==> config.mk <==
export PLATFORM = ihp-sg13g2
export DESIGN_NAME = ram_readback_if
export DESIGN_NICKNAME = d
export VERILOG_FILES = /design/src/rtl/ram_readback_if_pkg.sv /design/src/rtl/ram_readback_if_bit_sync.sv /design/src/rtl/ram_readback_if.sv
export SDC_FILE = /design/constraint.sdc
export NUM_CORES = 1
export LEC_CHECK = 0
export ABC_AREA = 0
export BUFFER_PORTS_ARGS = -buffer_cell sg13g2_buf_2
export CORE_UTILIZATION = 45
export DETAILED_ROUTE_END_ITERATION = 12
export GPL_TIMING_DRIVEN = 0
export PLACE_DENSITY = 0.73
export SYNTH_ARGS = -nofsm -noshare
export SYNTH_HDL_FRONTEND = slang
export SYNTH_SLANG_ARGS = --single-unit
==> constraint.sdc <==
create_clock -name clk -period 2.18 [get_ports clk]
set_input_delay 0.109 -clock clk [delete_from_list [all_inputs] [get_ports clk]]
set_output_delay 0.109 -clock clk [all_outputs]
set_load 0.02 [all_outputs]
==> src/rtl/ram_readback_if_pkg.sv <==
// Shared definitions for the RAM read-back interface: default widths and
// latencies, FSM state encoding and a saturating counter helper.
package ram_readback_if_pkg;

    localparam int ADDR_W_DEF      = 16;
    localparam int DATA_W_DEF      = 8;
    localparam int RD_LAT_DEF      = 2;   // shared with the RAM wrapper
    localparam int SYNC_STAGES_DEF = 2;

    // Wait counter must hold RD_LAT up to 7.
    localparam int CNT_W      = 3;
    localparam int RD_COUNT_W = 16;

    typedef enum logic [1:0] {
        ST_IDLE = 2'd0,
        ST_WAIT = 2'd1,
        ST_ACK  = 2'd2
    } rb_state_t;

    // Increment that sticks at all-ones instead of rolling over.
    function automatic logic [RD_COUNT_W-1:0] sat_inc(input logic [RD_COUNT_W-1:0] v);
        return (v == '1) ? v : v + RD_COUNT_W'(1);
    endfunction

endpackage

==> src/rtl/ram_readback_if_bit_sync.sv <==
// Multi-flop synchroniser for a single asynchronous control bit.
// All flops clear on reset so the synchronised output starts low.
module ram_readback_if_bit_sync #(
    parameter int STAGES = 2
) (
    input  logic clk,
    input  logic reset_n,
    input  logic d,
    output logic q
);

    logic [STAGES-1:0] sync_reg;

    // Shift the raw input through the flop chain, oldest sample at the top bit.
    always_ff @(posedge clk or negedge reset_n) begin
        if (!reset_n) begin
            sync_reg <= '0;
        end else begin
            sync_reg <= {sync_reg[STAGES-2:0], d};
        end
    end

    assign q = sync_reg[STAGES-1];

endmodule

==> src/rtl/ram_readback_if.sv <==
// Arduino read-out stage: synchronises the 4-phase request, drives the RAM
// read address, waits the RAM latency and returns the byte with an ack.
module ram_readback_if
    import ram_readback_if_pkg::*;
#(
    parameter int ADDR_W      = ADDR_W_DEF,
    parameter int DATA_W      = DATA_W_DEF,
    parameter int RD_LAT      = RD_LAT_DEF,
    parameter int SYNC_STAGES = SYNC_STAGES_DEF
) (
    input  logic                  clk,
    input  logic                  reset_n,
    input  logic                  fill_done,
    input  logic                  ard_req,
    input  logic [ADDR_W-1:0]     ard_addr,
    input  logic [DATA_W-1:0]     ram_q,
    output logic [ADDR_W-1:0]     ram_addr,
    output logic [DATA_W-1:0]     ard_data,
    output logic                  ard_ack,
    output logic                  busy,
    output logic                  proto_err,
    output logic [RD_COUNT_W-1:0] rd_count
);

    logic                  req_s;

    rb_state_t             state_reg,     state_next;
    logic [CNT_W-1:0]      cnt_reg,       cnt_next;
    logic [ADDR_W-1:0]     ram_addr_reg,  ram_addr_next;
    logic [DATA_W-1:0]     ard_data_reg,  ard_data_next;
    logic                  ard_ack_reg,   ard_ack_next;
    logic                  proto_err_reg, proto_err_next;
    logic [RD_COUNT_W-1:0] rd_count_reg,  rd_count_next;

    ram_readback_if_bit_sync #(
        .STAGES (SYNC_STAGES)
    ) u_req_sync (
        .clk     (clk),
        .reset_n (reset_n),
        .d       (ard_req),
        .q       (req_s)
    );

    // State and output registers; reset aborts any transaction in flight.
    always_ff @(posedge clk or negedge reset_n) begin
        if (!reset_n) begin
            state_reg     <= ST_IDLE;
            cnt_reg       <= '0;
            ram_addr_reg  <= '0;
            ard_data_reg  <= '0;
            ard_ack_reg   <= 1'b0;
            proto_err_reg <= 1'b0;
            rd_count_reg  <= '0;
        end else begin
            state_reg     <= state_next;
            cnt_reg       <= cnt_next;
            ram_addr_reg  <= ram_addr_next;
            ard_data_reg  <= ard_data_next;
            ard_ack_reg   <= ard_ack_next;
            proto_err_reg <= proto_err_next;
            rd_count_reg  <= rd_count_next;
        end
    end

    // Next-state logic: everything holds unless a transition updates it.
    always_comb begin
        state_next     = state_reg;
        cnt_next       = cnt_reg;
        ram_addr_next  = ram_addr_reg;
        ard_data_next  = ard_data_reg;
        ard_ack_next   = ard_ack_reg;
        proto_err_next = proto_err_reg;
        rd_count_next  = rd_count_reg;

        unique case (state_reg)
            ST_IDLE: begin
                // Requests are held off silently until the fill stage is done.
                // ard_addr is stable around req rise, so it is safe to sample here.
                if (req_s && fill_done) begin
                    ram_addr_next = ard_addr;
                    cnt_next      = CNT_W'(RD_LAT);
                    state_next    = ST_WAIT;
                end
            end
            ST_WAIT: begin
                // An early req drop is only judged once the data is in hand.
                if (cnt_reg == '0) begin
                    ard_data_next = ram_q;
                    if (req_s) begin
                        ard_ack_next = 1'b1;
                        state_next   = ST_ACK;
                    end else begin
                        proto_err_next = 1'b1;
                        state_next     = ST_IDLE;
                    end
                end else begin
                    cnt_next = cnt_reg - CNT_W'(1);
                end
            end
            ST_ACK: begin
                if (!req_s) begin
                    ard_ack_next  = 1'b0;
                    rd_count_next = sat_inc(rd_count_reg);
                    state_next    = ST_IDLE;
                end
            end
            default: begin
                state_next = ST_IDLE;
            end
        endcase
    end

    assign ram_addr  = ram_addr_reg;
    assign ard_data  = ard_data_reg;
    assign ard_ack   = ard_ack_reg;
    assign proto_err = proto_err_reg;
    assign rd_count  = rd_count_reg;
    assign busy      = (state_reg != ST_IDLE);

endmodule
==> flow_summary_export.csv, run 1 <==
group,metric,value,unit
status,status,"finished, final reports clean",
power_and_ir_drop,leakage,0.231,uW
route,wirelength,7.05,mm
route,drt_iter0_markers,77,
synthesis,synth_area_per_cell,23.1,sq um
floorplan,pin_count,71,
route,route.metal4.wl,71,microns
route,wire_per_inst,27.2,microns
power_and_ir_drop,combPwrFrac,0.254,
synthesis,yosysUniqueCellTypes,22,
final_layout,final_common_cell,"buf_2",
final_layout,syn_to_final_growth,24.5,%
clocking,clk_pin_slew,0.05,ns
timing,layout_min_cycle_time,1.40,ns
grt,grt_start_max_net_pins,9,
timing,fin_hold_ws,0.0692,ns
floorplan,dieArea,15800,sq um
worst_setup_path,path_cells,"nor2_1 > nand3_1 > buf_1 > buf_1 > buf_1 > buf_1 > mux2_1",
timing,max_freq,714,MHz
power_and_ir_drop,power.density,604,nW/um^2
final_layout,mostFrequentLayoutCells,"buf_2 (70), dfrbpq_1 (49), mux2_1 (28)",
synthesis,syn-instance-count,160,
timing,report.final.slew_viol_count,0,
worst_setup_path,ff2ff_setup_slack,0.78,ns
route,wl_metal3,3.28,mm
timing,relSlewSlack,0.837,
timing,finalCritPeriodShare,0.642,
timing,fin_skew,0.00595,ns
final_layout,nNetsFinal,282,
synthesis,netlist_area,3700,sq um
power_and_ir_drop,swShare,0.241,
place,portBuffers,70,
place,place.gp.congestion,0.491,
worst_setup_path,end_kind,"flop",
worst_setup_path,regToRegStartpoint,"state_reg[0]",
flow_run,cap_violations,0,
final_layout,layout-drive-gt1-share,0.313,
clocking,htree_levels,3,
power_and_ir_drop,peakVddDrop,3.11,mV
synthesis,synth_nets,188,
final_layout,instances_no_fill,259,
worst_setup_path,critical_path.startpoint_type,"flop",
worst_setup_path,critical_path_class,"flop to flop",
place,dpl.cell_count,242,
timing,tns,0,ns
power_and_ir_drop,intPower,2110,uW
clocking,clockRootBuffer,"buf_4",
route,antenna_left,0,
route,drt-pass1-iter-count,4,
worst_setup_path,cp.required,2.29,ns
floorplan,placementRows,23,
final_layout,diodes,0,
synthesis,yosysSeqAreaShare,0.649,
worst_setup_path,cp_slowest_cell,"buf_1",
floorplan,taps,0,
timing,grt_setup_unrepaired,"no",
clocking,cts_sinks,49,
grt,grt_use_total,0.0634,
clocking,post-cts-setup-buffers,0,
worst_hold_path,min_from,"ram_q[3]",
route,post-route-drc-count,0,
power_and_ir_drop,clkPwrFrac,0.129,
worst_hold_path,hp-class,"input pin to flop",
worst_setup_path,cp_slowest_stage_delay,0.23,ns
floorplan,initial_core_util,0.471,
clocking,cts_tree,"done",
clocking,clk_path_buf_depth,2,
worst_setup_path,cp_max_fo,8,
synthesis,ys_warn_count,1,
timing,hold_viol,0,
grt,first_global_vias,1577,
floorplan,fp.dieH,126,microns
worst_setup_path,crit_arrival,1.51,ns
grt,antenna_found_initial,0,
synthesis,ys_ff_latch,49,
timing,tightestPinTransition,0.408,ns
final_layout,utilization,0.587,
clocking,cts_buffers,9,
clocking,ctsHoldBuffers,1,
floorplan,coreArea,7850,sq um
timing,setup_viol,0,
route,wl_metal2,3.70,mm
route,vias,1482,
route,avgViaCountPerCell,5.72,
worst_setup_path,cpMostUsedCell,"buf_1",
timing,drv_fanout,0,
clocking,ctsResizeCount,0,
worst_setup_path,worstSetupStartpoint,"state_reg[0]",
grt,overflow,0,
clocking,clkLatencyLatePin,0.23,ns
place,hpwl,5.52,mm
power_and_ir_drop,power_frac_seq,0.618,
floorplan,die_w,126,microns
grt,grt_pass1_wl,10.7,mm
power_and_ir_drop,p_switching,669,uW
final timing paths:
check,cells past startpoint,end
worst max-delay path,7,ram_addr[8]
worst min-delay path,2,ard_data[3]
worst max register to register,7,ram_addr[8]
worst min register to register,0,u_req_sync.sync_reg[1]
max in group asynchronous,4,ram_addr[11]
min in group asynchronous,2,rd_count[5]
per-stage QoR:
step / area [sq um] / total power [uW] / setup slack (ns)
global route: 4600 / 2910 / 0.686
floorplan: 3700 / 2130 / 0.970
CTS: 4600 / 2810 / 0.792
detailed placement: 4420 / 2450 / 0.798
finish: 4600 / 2780 / 0.780
global placement: 4330 / 2420 / 0.828
final cells by class:
cell class                      instances  area (sq um)
Buffer                                  4          29.0
Clock buffer                            9           131
Clock inverter                          7          38.1
Sequential cell                        49          2400
Multi-Input combinational cell        101          1230
Fill cell                             411          3240
Inverter                                6          32.7
Timing Repair Buffer                   83           738
worst max-delay path: cells and delay by family, from the launching register on:
kind                   cells  cell delay [ns]
buffers and inverters      4             0.72
muxes                      1             0.22
DFF                        1             0.21
and+or+nand+nor            2             0.13
kinds of logic (layout without fill, tap and decap cells):
logic type | count (synthesis) | after routing | share of synthesized area
compound gates | 14 | 14 | 0.0353
simple gates | 51 | 51 | 0.130
flops | 49 | 49 | 0.649
xor+xnor | 8 | 8 | 0.0314
mux | 28 | 28 | 0.137
buf+inv | 10 | 109 | 0.0167
cells in the mapped netlist:
master     n  share of area
a21o_1     1         0.0034
a21oi_1    6          0.015
and2_1     2         0.0049
and3_1     2         0.0069
buf_1      4         0.0079
dfrbpq_1  49           0.65
inv_1      6         0.0088
mux2_1    28           0.14
nand2_1    7          0.014
nand2b_1   7          0.017
nand3_1   10          0.025
nand3b_1   1         0.0034
nand4_1    4          0.012
nor2_1     6          0.012
nor3_1     7          0.017
nor4_1     2         0.0059
nor4_2     1         0.0059
o21ai_1    7          0.017
or2_2      1         0.0029
or3_1      1         0.0034
xnor2_1    7          0.027
xor2_1     1         0.0039
routing by layer:
layer   part of all wire  vias up  global-route usage
Metal5                 0        -                   0
Metal4             0.010        0                   0
Metal3              0.47       10               0.103
Metal2              0.52      678               0.158
Metal1                 -      794                   -
power groups by stage:
stage,sequential [uW],clock [uW],combinational (uW)
after global placement,1720,0,698
after detailed placement,1730,0,712
after floorplan,1860,0,261
after CTS,1720,371,718
final,1720,358,705
after global routing,1740,406,761
Note: power is estimated with default switching activity, not from simulation.
==> inputs of run 2 (changes only) <==
--- a/config.mk
+++ b/config.mk
@@ -5,12 +5,12 @@
 export SDC_FILE = /design/constraint.sdc
 export NUM_CORES = 1
 export LEC_CHECK = 0
-export ABC_AREA = 0
+export ABC_AREA = 1
 export BUFFER_PORTS_ARGS = -buffer_cell sg13g2_buf_2
 export CORE_UTILIZATION = 45
 export DETAILED_ROUTE_END_ITERATION = 12
 export GPL_TIMING_DRIVEN = 0
-export PLACE_DENSITY = 0.73
+export PLACE_DENSITY = 0.75
 export SYNTH_ARGS = -nofsm -noshare
 export SYNTH_HDL_FRONTEND = slang
 export SYNTH_SLANG_ARGS = --single-unit
==> constraint.sdc (replaced) <==
create_clock -name clk -period 1.22 [get_ports clk]
set_input_delay 0.061 -clock clk [delete_from_list [all_inputs] [get_ports clk]]
set_output_delay 0.061 -clock clk [all_outputs]
set_load 0.02 [all_outputs]
==> flow_summary_export.csv, run 2 <==
group,metric,value,unit
status,status,"complete, but fails checks",
status,violations,"negative setup slack",
flow_run,cap_violations,0,
timing,layout_min_cycle_time,1.55,ns
final_layout,final_common_cell,"buf_2",
worst_setup_path,crit_arrival,1.67,ns
synthesis,synth_area_per_cell,20.6,sq um
route,vias,1726,
timing,hold_viol,0,
route,wirelength,8.01,mm
final_layout,filler_cell_count,424,
synthesis,netlist_area,3960,sq um
route,antenna_left,0,
power_and_ir_drop,leakage,0.232,uW
final_layout,layout-drive-gt1-share,0.364,
grt,antenna_found_initial,0,
grt,grt_start_max_net_pins,9,
synthesis,yosysTopAreaCell,"dfrbpq_1",
timing,report.final.slew_viol_count,0,
clocking,cts_sinks,49,
timing,fin_skew,0.00688,ns
place,hpwl,5.56,mm
worst_setup_path,r2r_end,"rd_count[11]",
worst_setup_path,crit_path_end,"rd_count[11]",
timing,setup_ws,-0.334,ns
floorplan,placementRows,24,
grt,first_global_vias,1862,
power_and_ir_drop,power.density,943,nW/um^2
route,drt_iter0_markers,67,
synthesis,ys_top_cells_by_area,"dfrbpq_1 (61%), mux2_1 (11%), nand2_2 (6.0%)",
clocking,htree_levels,3,
route,avgViaCountPerCell,5.20,
route,drt-pass1-iter-count,4,
worst_hold_path,whs_path_depth,2,
timing,finalCritPeriodShare,1.27,
worst_setup_path,regToRegStartpoint,"rd_count[1]",
timing,fin_hold_ws,0.0217,ns
clocking,clk_path_buf_depth,2,
grt,grt_pass1_wl,12.1,mm
floorplan,die_w,129,microns
synthesis,synth_ff_type,"dfrbpq_1",
synthesis,yosys-top-cells-count,"dfrbpq_1 (49), mux2_1 (24), nand2_2 (22), nand3_1 (19), inv_1 (15)",
floorplan,taps,0,
worst_setup_path,cp_max_fo,8,
worst_setup_path,ff2ff_setup_slack,-0.33,ns
timing,drv_fanout,0,
final_layout,diodes,0,
synthesis,yosysUniqueCellTypes,23,
worst_setup_path,cp.required,1.34,ns
synthesis,syn-instance-count,192,
floorplan,dieArea,16600,sq um
synthesis,synth_nets,220,
synthesis,yosysSeqAreaShare,0.605,
synthesis,synth_top_area_frac,0.605,
final_layout,nNetsFinal,355,
floorplan,fp.dieH,129,microns
grt,grt_use_total,0.0680,
clocking,clkLatencyLatePin,0.23,ns
route,wire_per_inst,24.1,microns
worst_setup_path,critical_path_class,"flop to flop",
grt,overflow,0,
synthesis,ys_warn_count,1,
clocking,cts_buffers,9,
timing,grt_setup_unrepaired,"yes",
timing,setup_viol,16,
route,post-route-drc-count,0,
timing,tightestPinTransition,0.252,ns
clocking,clk_pin_slew,0.05,ns
worst_setup_path,end_kind,"flop",
worst_hold_path,hp-class,"input pin to flop",
floorplan,pin_count,71,
place,dpl.cell_count,275,
clocking,clockRootBuffer,"buf_4",
place,portBuffers,70,
final_layout,mostFrequentLayoutCells,"buf_2 (74), dfrbpq_1 (45), buf_1 (36)",
synthesis,synth_most_common_cell,"dfrbpq_1",
clocking,cts_tree,"done",
timing,relSlewSlack,0.899,
synthesis,ys_ff_latch,49,
final_layout,syn_to_final_growth,35.5,%
power_and_ir_drop,peakVddDrop,13.2,mV
final_layout,instances_no_fill,332,
place,place.gp.congestion,0.572,
worst_setup_path,critical_path.startpoint_type,"flop",
floorplan,initial_core_util,0.467,
floorplan,coreArea,8490,sq um
timing,max_freq,643,MHz
worst_setup_path,reg2regPathDepth,14,
worst_setup_path,worstSetupStartpoint,"rd_count[1]",
## run 2: area by class of cell
| cell class | count | area, sq um | area share |
|---|---|---|---|
| flip-flops and latches | 49 | 2410 | 0.448 |
| multi-input cells | 121 | 1400 | 0.261 |
| clock buffers | 9 | 131 | 0.0243 |
| plain buffers | 6 | 74.4 | 0.0138 |
| inverters | 16 | 92.5 | 0.0172 |
| clock inverters | 7 | 38.1 | 0.00709 |
| repair buffers | 124 | 1220 | 0.228 |
## run 2: how the worst min path moves through the flow
stage	startpoint	endpoint	slack, ns
finish	ard_addr[3]	ram_addr[3]	0.02
detailed placement	ard_req	u_req_sync.sync_reg[0]	0.15
floorplan	ard_req	u_req_sync.sync_reg[0]	0.09
CTS	ard_addr[9]	ram_addr[9]	0.002
global placement	ard_req	u_req_sync.sync_reg[0]	0.15
global route	ard_addr[15]	ram_addr[15]	0.0005
## run 2: logic make-up after synthesis
logic type / after synthesis / share of synthesized area
flip-flops: 49 / 0.605
buffers and inverters: 22 / 0.0412
multiplexers: 24 / 0.110
XOR/XNOR: 8 / 0.0293
AO/OA/AOI/OAI: 12 / 0.0284
AND/OR/NAND/NOR: 77 / 0.186
## run 2: routing by layer
layer,up-vias,wire length [microns],GRT usage
Metal5,-,0,0
Metal4,0,59,0
Metal3,20,3570,0.113
Metal2,750,4370,0.165
Metal1,956,-,-
## run 2: timing repair
action,CTS,global route
hold buffers,1,14
setup endpoints to repair,24,21
gates resized for setup,12,3
endpoints found under the hold margin,1,14
pin swaps,11,8
setup buffers,27,5
## run 2: worst max-delay path, stage by stage (launching register included)
cell and delay, ns:
dfrbpq_2 0.20, nand2_2 0.06, nor3_2 0.12, nand4_1 0.14, buf_1 0.11, nor3_2 0.10, nand3_1 0.12, nor3_2 0.11
nand3_1 0.09, buf_4 0.10, nand2_2 0.05, buf_8 0.08, buf_16 0.07, nand2_2 0.04, nand2_2 0.04
## run 2: through the flow
stage	util	setup TNS [ns]	setup slack (ns)	area [sq um]	total power [uW]
4_1_cts	0.603	-4.58	-0.324	5120	5060
5_1_grt	0.633	-6.82	-0.452	5370	5310
6_report	0.633	-4.85	-0.334	5370	5060
3_5_place_dp	0.553	-12.81	-0.881	4700	4370
3_3_place_gp	0.542	-9.74	-0.601	4600	4320
2_1_floorplan	-	-6.53	-0.454	3970	3820
## run 2: where the power goes
| part | total [uW] | switching [uW] | internal [uW] |
|---|---|---|---|
| logic | 1380 | 705 | 673 |
| clock network | 640 | 351 | 289 |
| registers | 3050 | 176 | 2870 |
| total | 5060 | 1230 | 3830 |
==> inputs of run 3 (changes only) <==
--- a/config.mk
+++ b/config.mk
@@ -10,7 +10,8 @@
 export CORE_UTILIZATION = 45
 export DETAILED_ROUTE_END_ITERATION = 12
 export GPL_TIMING_DRIVEN = 0
-export PLACE_DENSITY = 0.75
+export PLACE_DENSITY = 0.86
+export SKIP_LAST_GASP = 1
 export SYNTH_ARGS = -nofsm -noshare
 export SYNTH_HDL_FRONTEND = slang
 export SYNTH_SLANG_ARGS = --single-unit
==> flow_summary_export.csv, run 3 (synthesis gave the netlist of run 2 again) <==
group,metric,value,unit
status,status,"complete, but fails checks",
status,violations,"negative setup slack",
place,portBuffers,70,
clocking,cts_tree,"done",
timing,setup_viol,16,
place,place_area,4710,sq um
timing,layout_min_cycle_time,1.63,ns
route,drt-pass1-iter-count,4,
clocking,htree_levels,3,
worst_setup_path,cpMostUsedCell,"nand2_2",
route,wire_per_inst,24.1,microns
place,hpwl,5.54,mm
clocking,clk_pin_slew,0.05,ns
final_layout,stdcell_area,5370,sq um
timing,max_freq,614,MHz
power_and_ir_drop,power_frac_seq,0.603,
power_and_ir_drop,p_switching,1220,uW
worst_setup_path,cp_slowest_cell,"dfrbpq_2",
floorplan,dieArea,16600,sq um
power_and_ir_drop,total_power,5050,uW
clocking,clockRootBuffer,"buf_4",
route,avgViaCountPerCell,5.34,
worst_setup_path,cp_max_fo,8,
final_layout,nNetsFinal,359,
power_and_ir_drop,clkPwrFrac,0.127,
timing,fin_skew,0.00680,ns
worst_setup_path,path_cells,"nand2_2 > nor3_2 > nand4_1 > nor3_2 > nand3_1 > nor3_2 > nand3_1 > buf_4 > nand2_2 > buf_8 > buf_16 > nand2_2 > nand2_2",
worst_setup_path,critical_path.startpoint_type,"flop",
grt,grt_pass1_wl,11.6,mm
route,vias,1795,
worst_hold_path,hp-class,"input pin to flop",
final_layout,layout-drive-gt1-share,0.354,
power_and_ir_drop,swShare,0.241,
grt,grt_start_max_net_pins,9,
timing,hold_viol,0,
power_and_ir_drop,peakVddDrop,13.6,mV
timing,report.final.slew_viol_count,0,
final_layout,diodes,0,
route,drt_iter0_markers,92,
route,post-route-drc-count,0,
timing,setup_ws,-0.409,ns
timing,fin_hold_ws,0.0219,ns
floorplan,pin_count,71,
place,place.gp.congestion,0.523,
floorplan,die_w,129,microns
final_layout,final_common_cell,"buf_2",
clocking,clk_path_buf_depth,2,
timing,relSlewSlack,0.907,
power_and_ir_drop,leakage,0.232,uW
worst_setup_path,cp.required,1.33,ns
timing,drv_fanout,0,
worst_setup_path,critical_path_class,"flop to flop",
clocking,cts_sinks,49,
final_layout,filler_cell_count,425,
route,wirelength,8.11,mm
grt,antenna_found_initial,0,
grt,overflow,0,
final_layout,syn_to_final_growth,35.4,%
grt,first_global_vias,1772,
worst_setup_path,crit_arrival,1.74,ns
route,antenna_left,0,
power_and_ir_drop,intPower,3830,uW
floorplan,placementRows,24,
floorplan,taps,0,
floorplan,initial_core_util,0.467,
timing,tightestPinTransition,0.233,ns
grt,grt_use_total,0.0642,
floorplan,fp.dieH,129,microns
worst_setup_path,end_kind,"flop",
timing,finalCritPeriodShare,1.34,
flow_run,cap_violations,0,
power_and_ir_drop,combPwrFrac,0.270,
clocking,cts_buffers,9,
power_and_ir_drop,power.density,940,nW/um^2
timing,grt_setup_unrepaired,"yes",
worst_setup_path,cp_slowest_stage_delay,0.20,ns
floorplan,coreArea,8490,sq um
clocking,clkLatencyLatePin,0.23,ns
final_layout,mostFrequentLayoutCells,"buf_2 (71), buf_1 (47), dfrbpq_1 (45)",
[run 3: cell count changes in the layout (fill, tap and decap cells not counted)]
cell / delta
nand2_2: +1
buf_1: +11
nand2_1: -1
buf_8: +1
buf_2: -3
inv_1: +1
inv_2: -1
dlygate4sd3_1: -5
[run 3: per-stage QoR]
stage	setup TNS [ns]	instances	worst slack, ns	util
global placement	-9.58	262	-0.597	0.542
CTS	-4.41	315	-0.308	0.605
detailed placement	-12.89	276	-0.903	0.554
global route	-7.94	336	-0.531	0.632
floorplan	-6.53	192	-0.454	-
finish	-5.92	336	-0.409	0.632
[run 3: final cells by class]
class                      count  area [sq um]  area share
buffer                         6          74.4      0.0139
clock buffer                   9           131      0.0243
clock inverter                 7          38.1     0.00710
inverter                      16          90.7      0.0169
multi-input combinational    121          1410       0.262
sequential                    49          2410       0.448
timing repair buffer         128          1220       0.227
[run 3: worst max-delay path: cells and delay by family (launching register included)]
family,cells,cell delay (ns)
DFF,1,0.20
buffers and inverters,3,0.26
and+or+nand+nor,10,1.03
[run 3: power groups by stage]
stage | logic [uW] | registers [uW] | clock network (uW)
floorplan | 502 | 3320 | 0
global placement | 1230 | 3070 | 0
detailed placement | 1280 | 3090 | 0
CTS | 1340 | 3050 | 669
global route | 1470 | 3090 | 727
finish | 1370 | 3040 | 639
[run 3: per-layer routing]
metal	routed length (microns)	track usage	up-vias
Metal1	-	-	959
Metal2	4620	0.169	788
Metal3	3200	0.0961	48
Metal4	288	0	0
Metal5	0	0	-
[run 3: worst paths after layout]
check,startpoint,end,slack [ns],cells after the start
max in group asynchronous,reset_n,ard_data[1],0.60,4
min in group asynchronous,reset_n,state_reg[0],0.27,3
setup reg to reg,rd_count[0],rd_count[8],-0.41,13
setup / recovery,rd_count[0],rd_count[8],-0.41,13
hold reg to reg,u_req_sync.sync_reg[0],u_req_sync.sync_reg[1],0.20,0
hold / removal,ard_addr[3],ram_addr[3],0.02,2
[run 3: what timing repair did]
item                                    in CTS  in global routing
endpoints found under the setup margin      24                 22
hold buffers                                 1                  9
setup buffers                               24                 15
gates resized for setup                     12                  0
hold endpoints to repair                     1                  9
pin swaps                                   10                 10
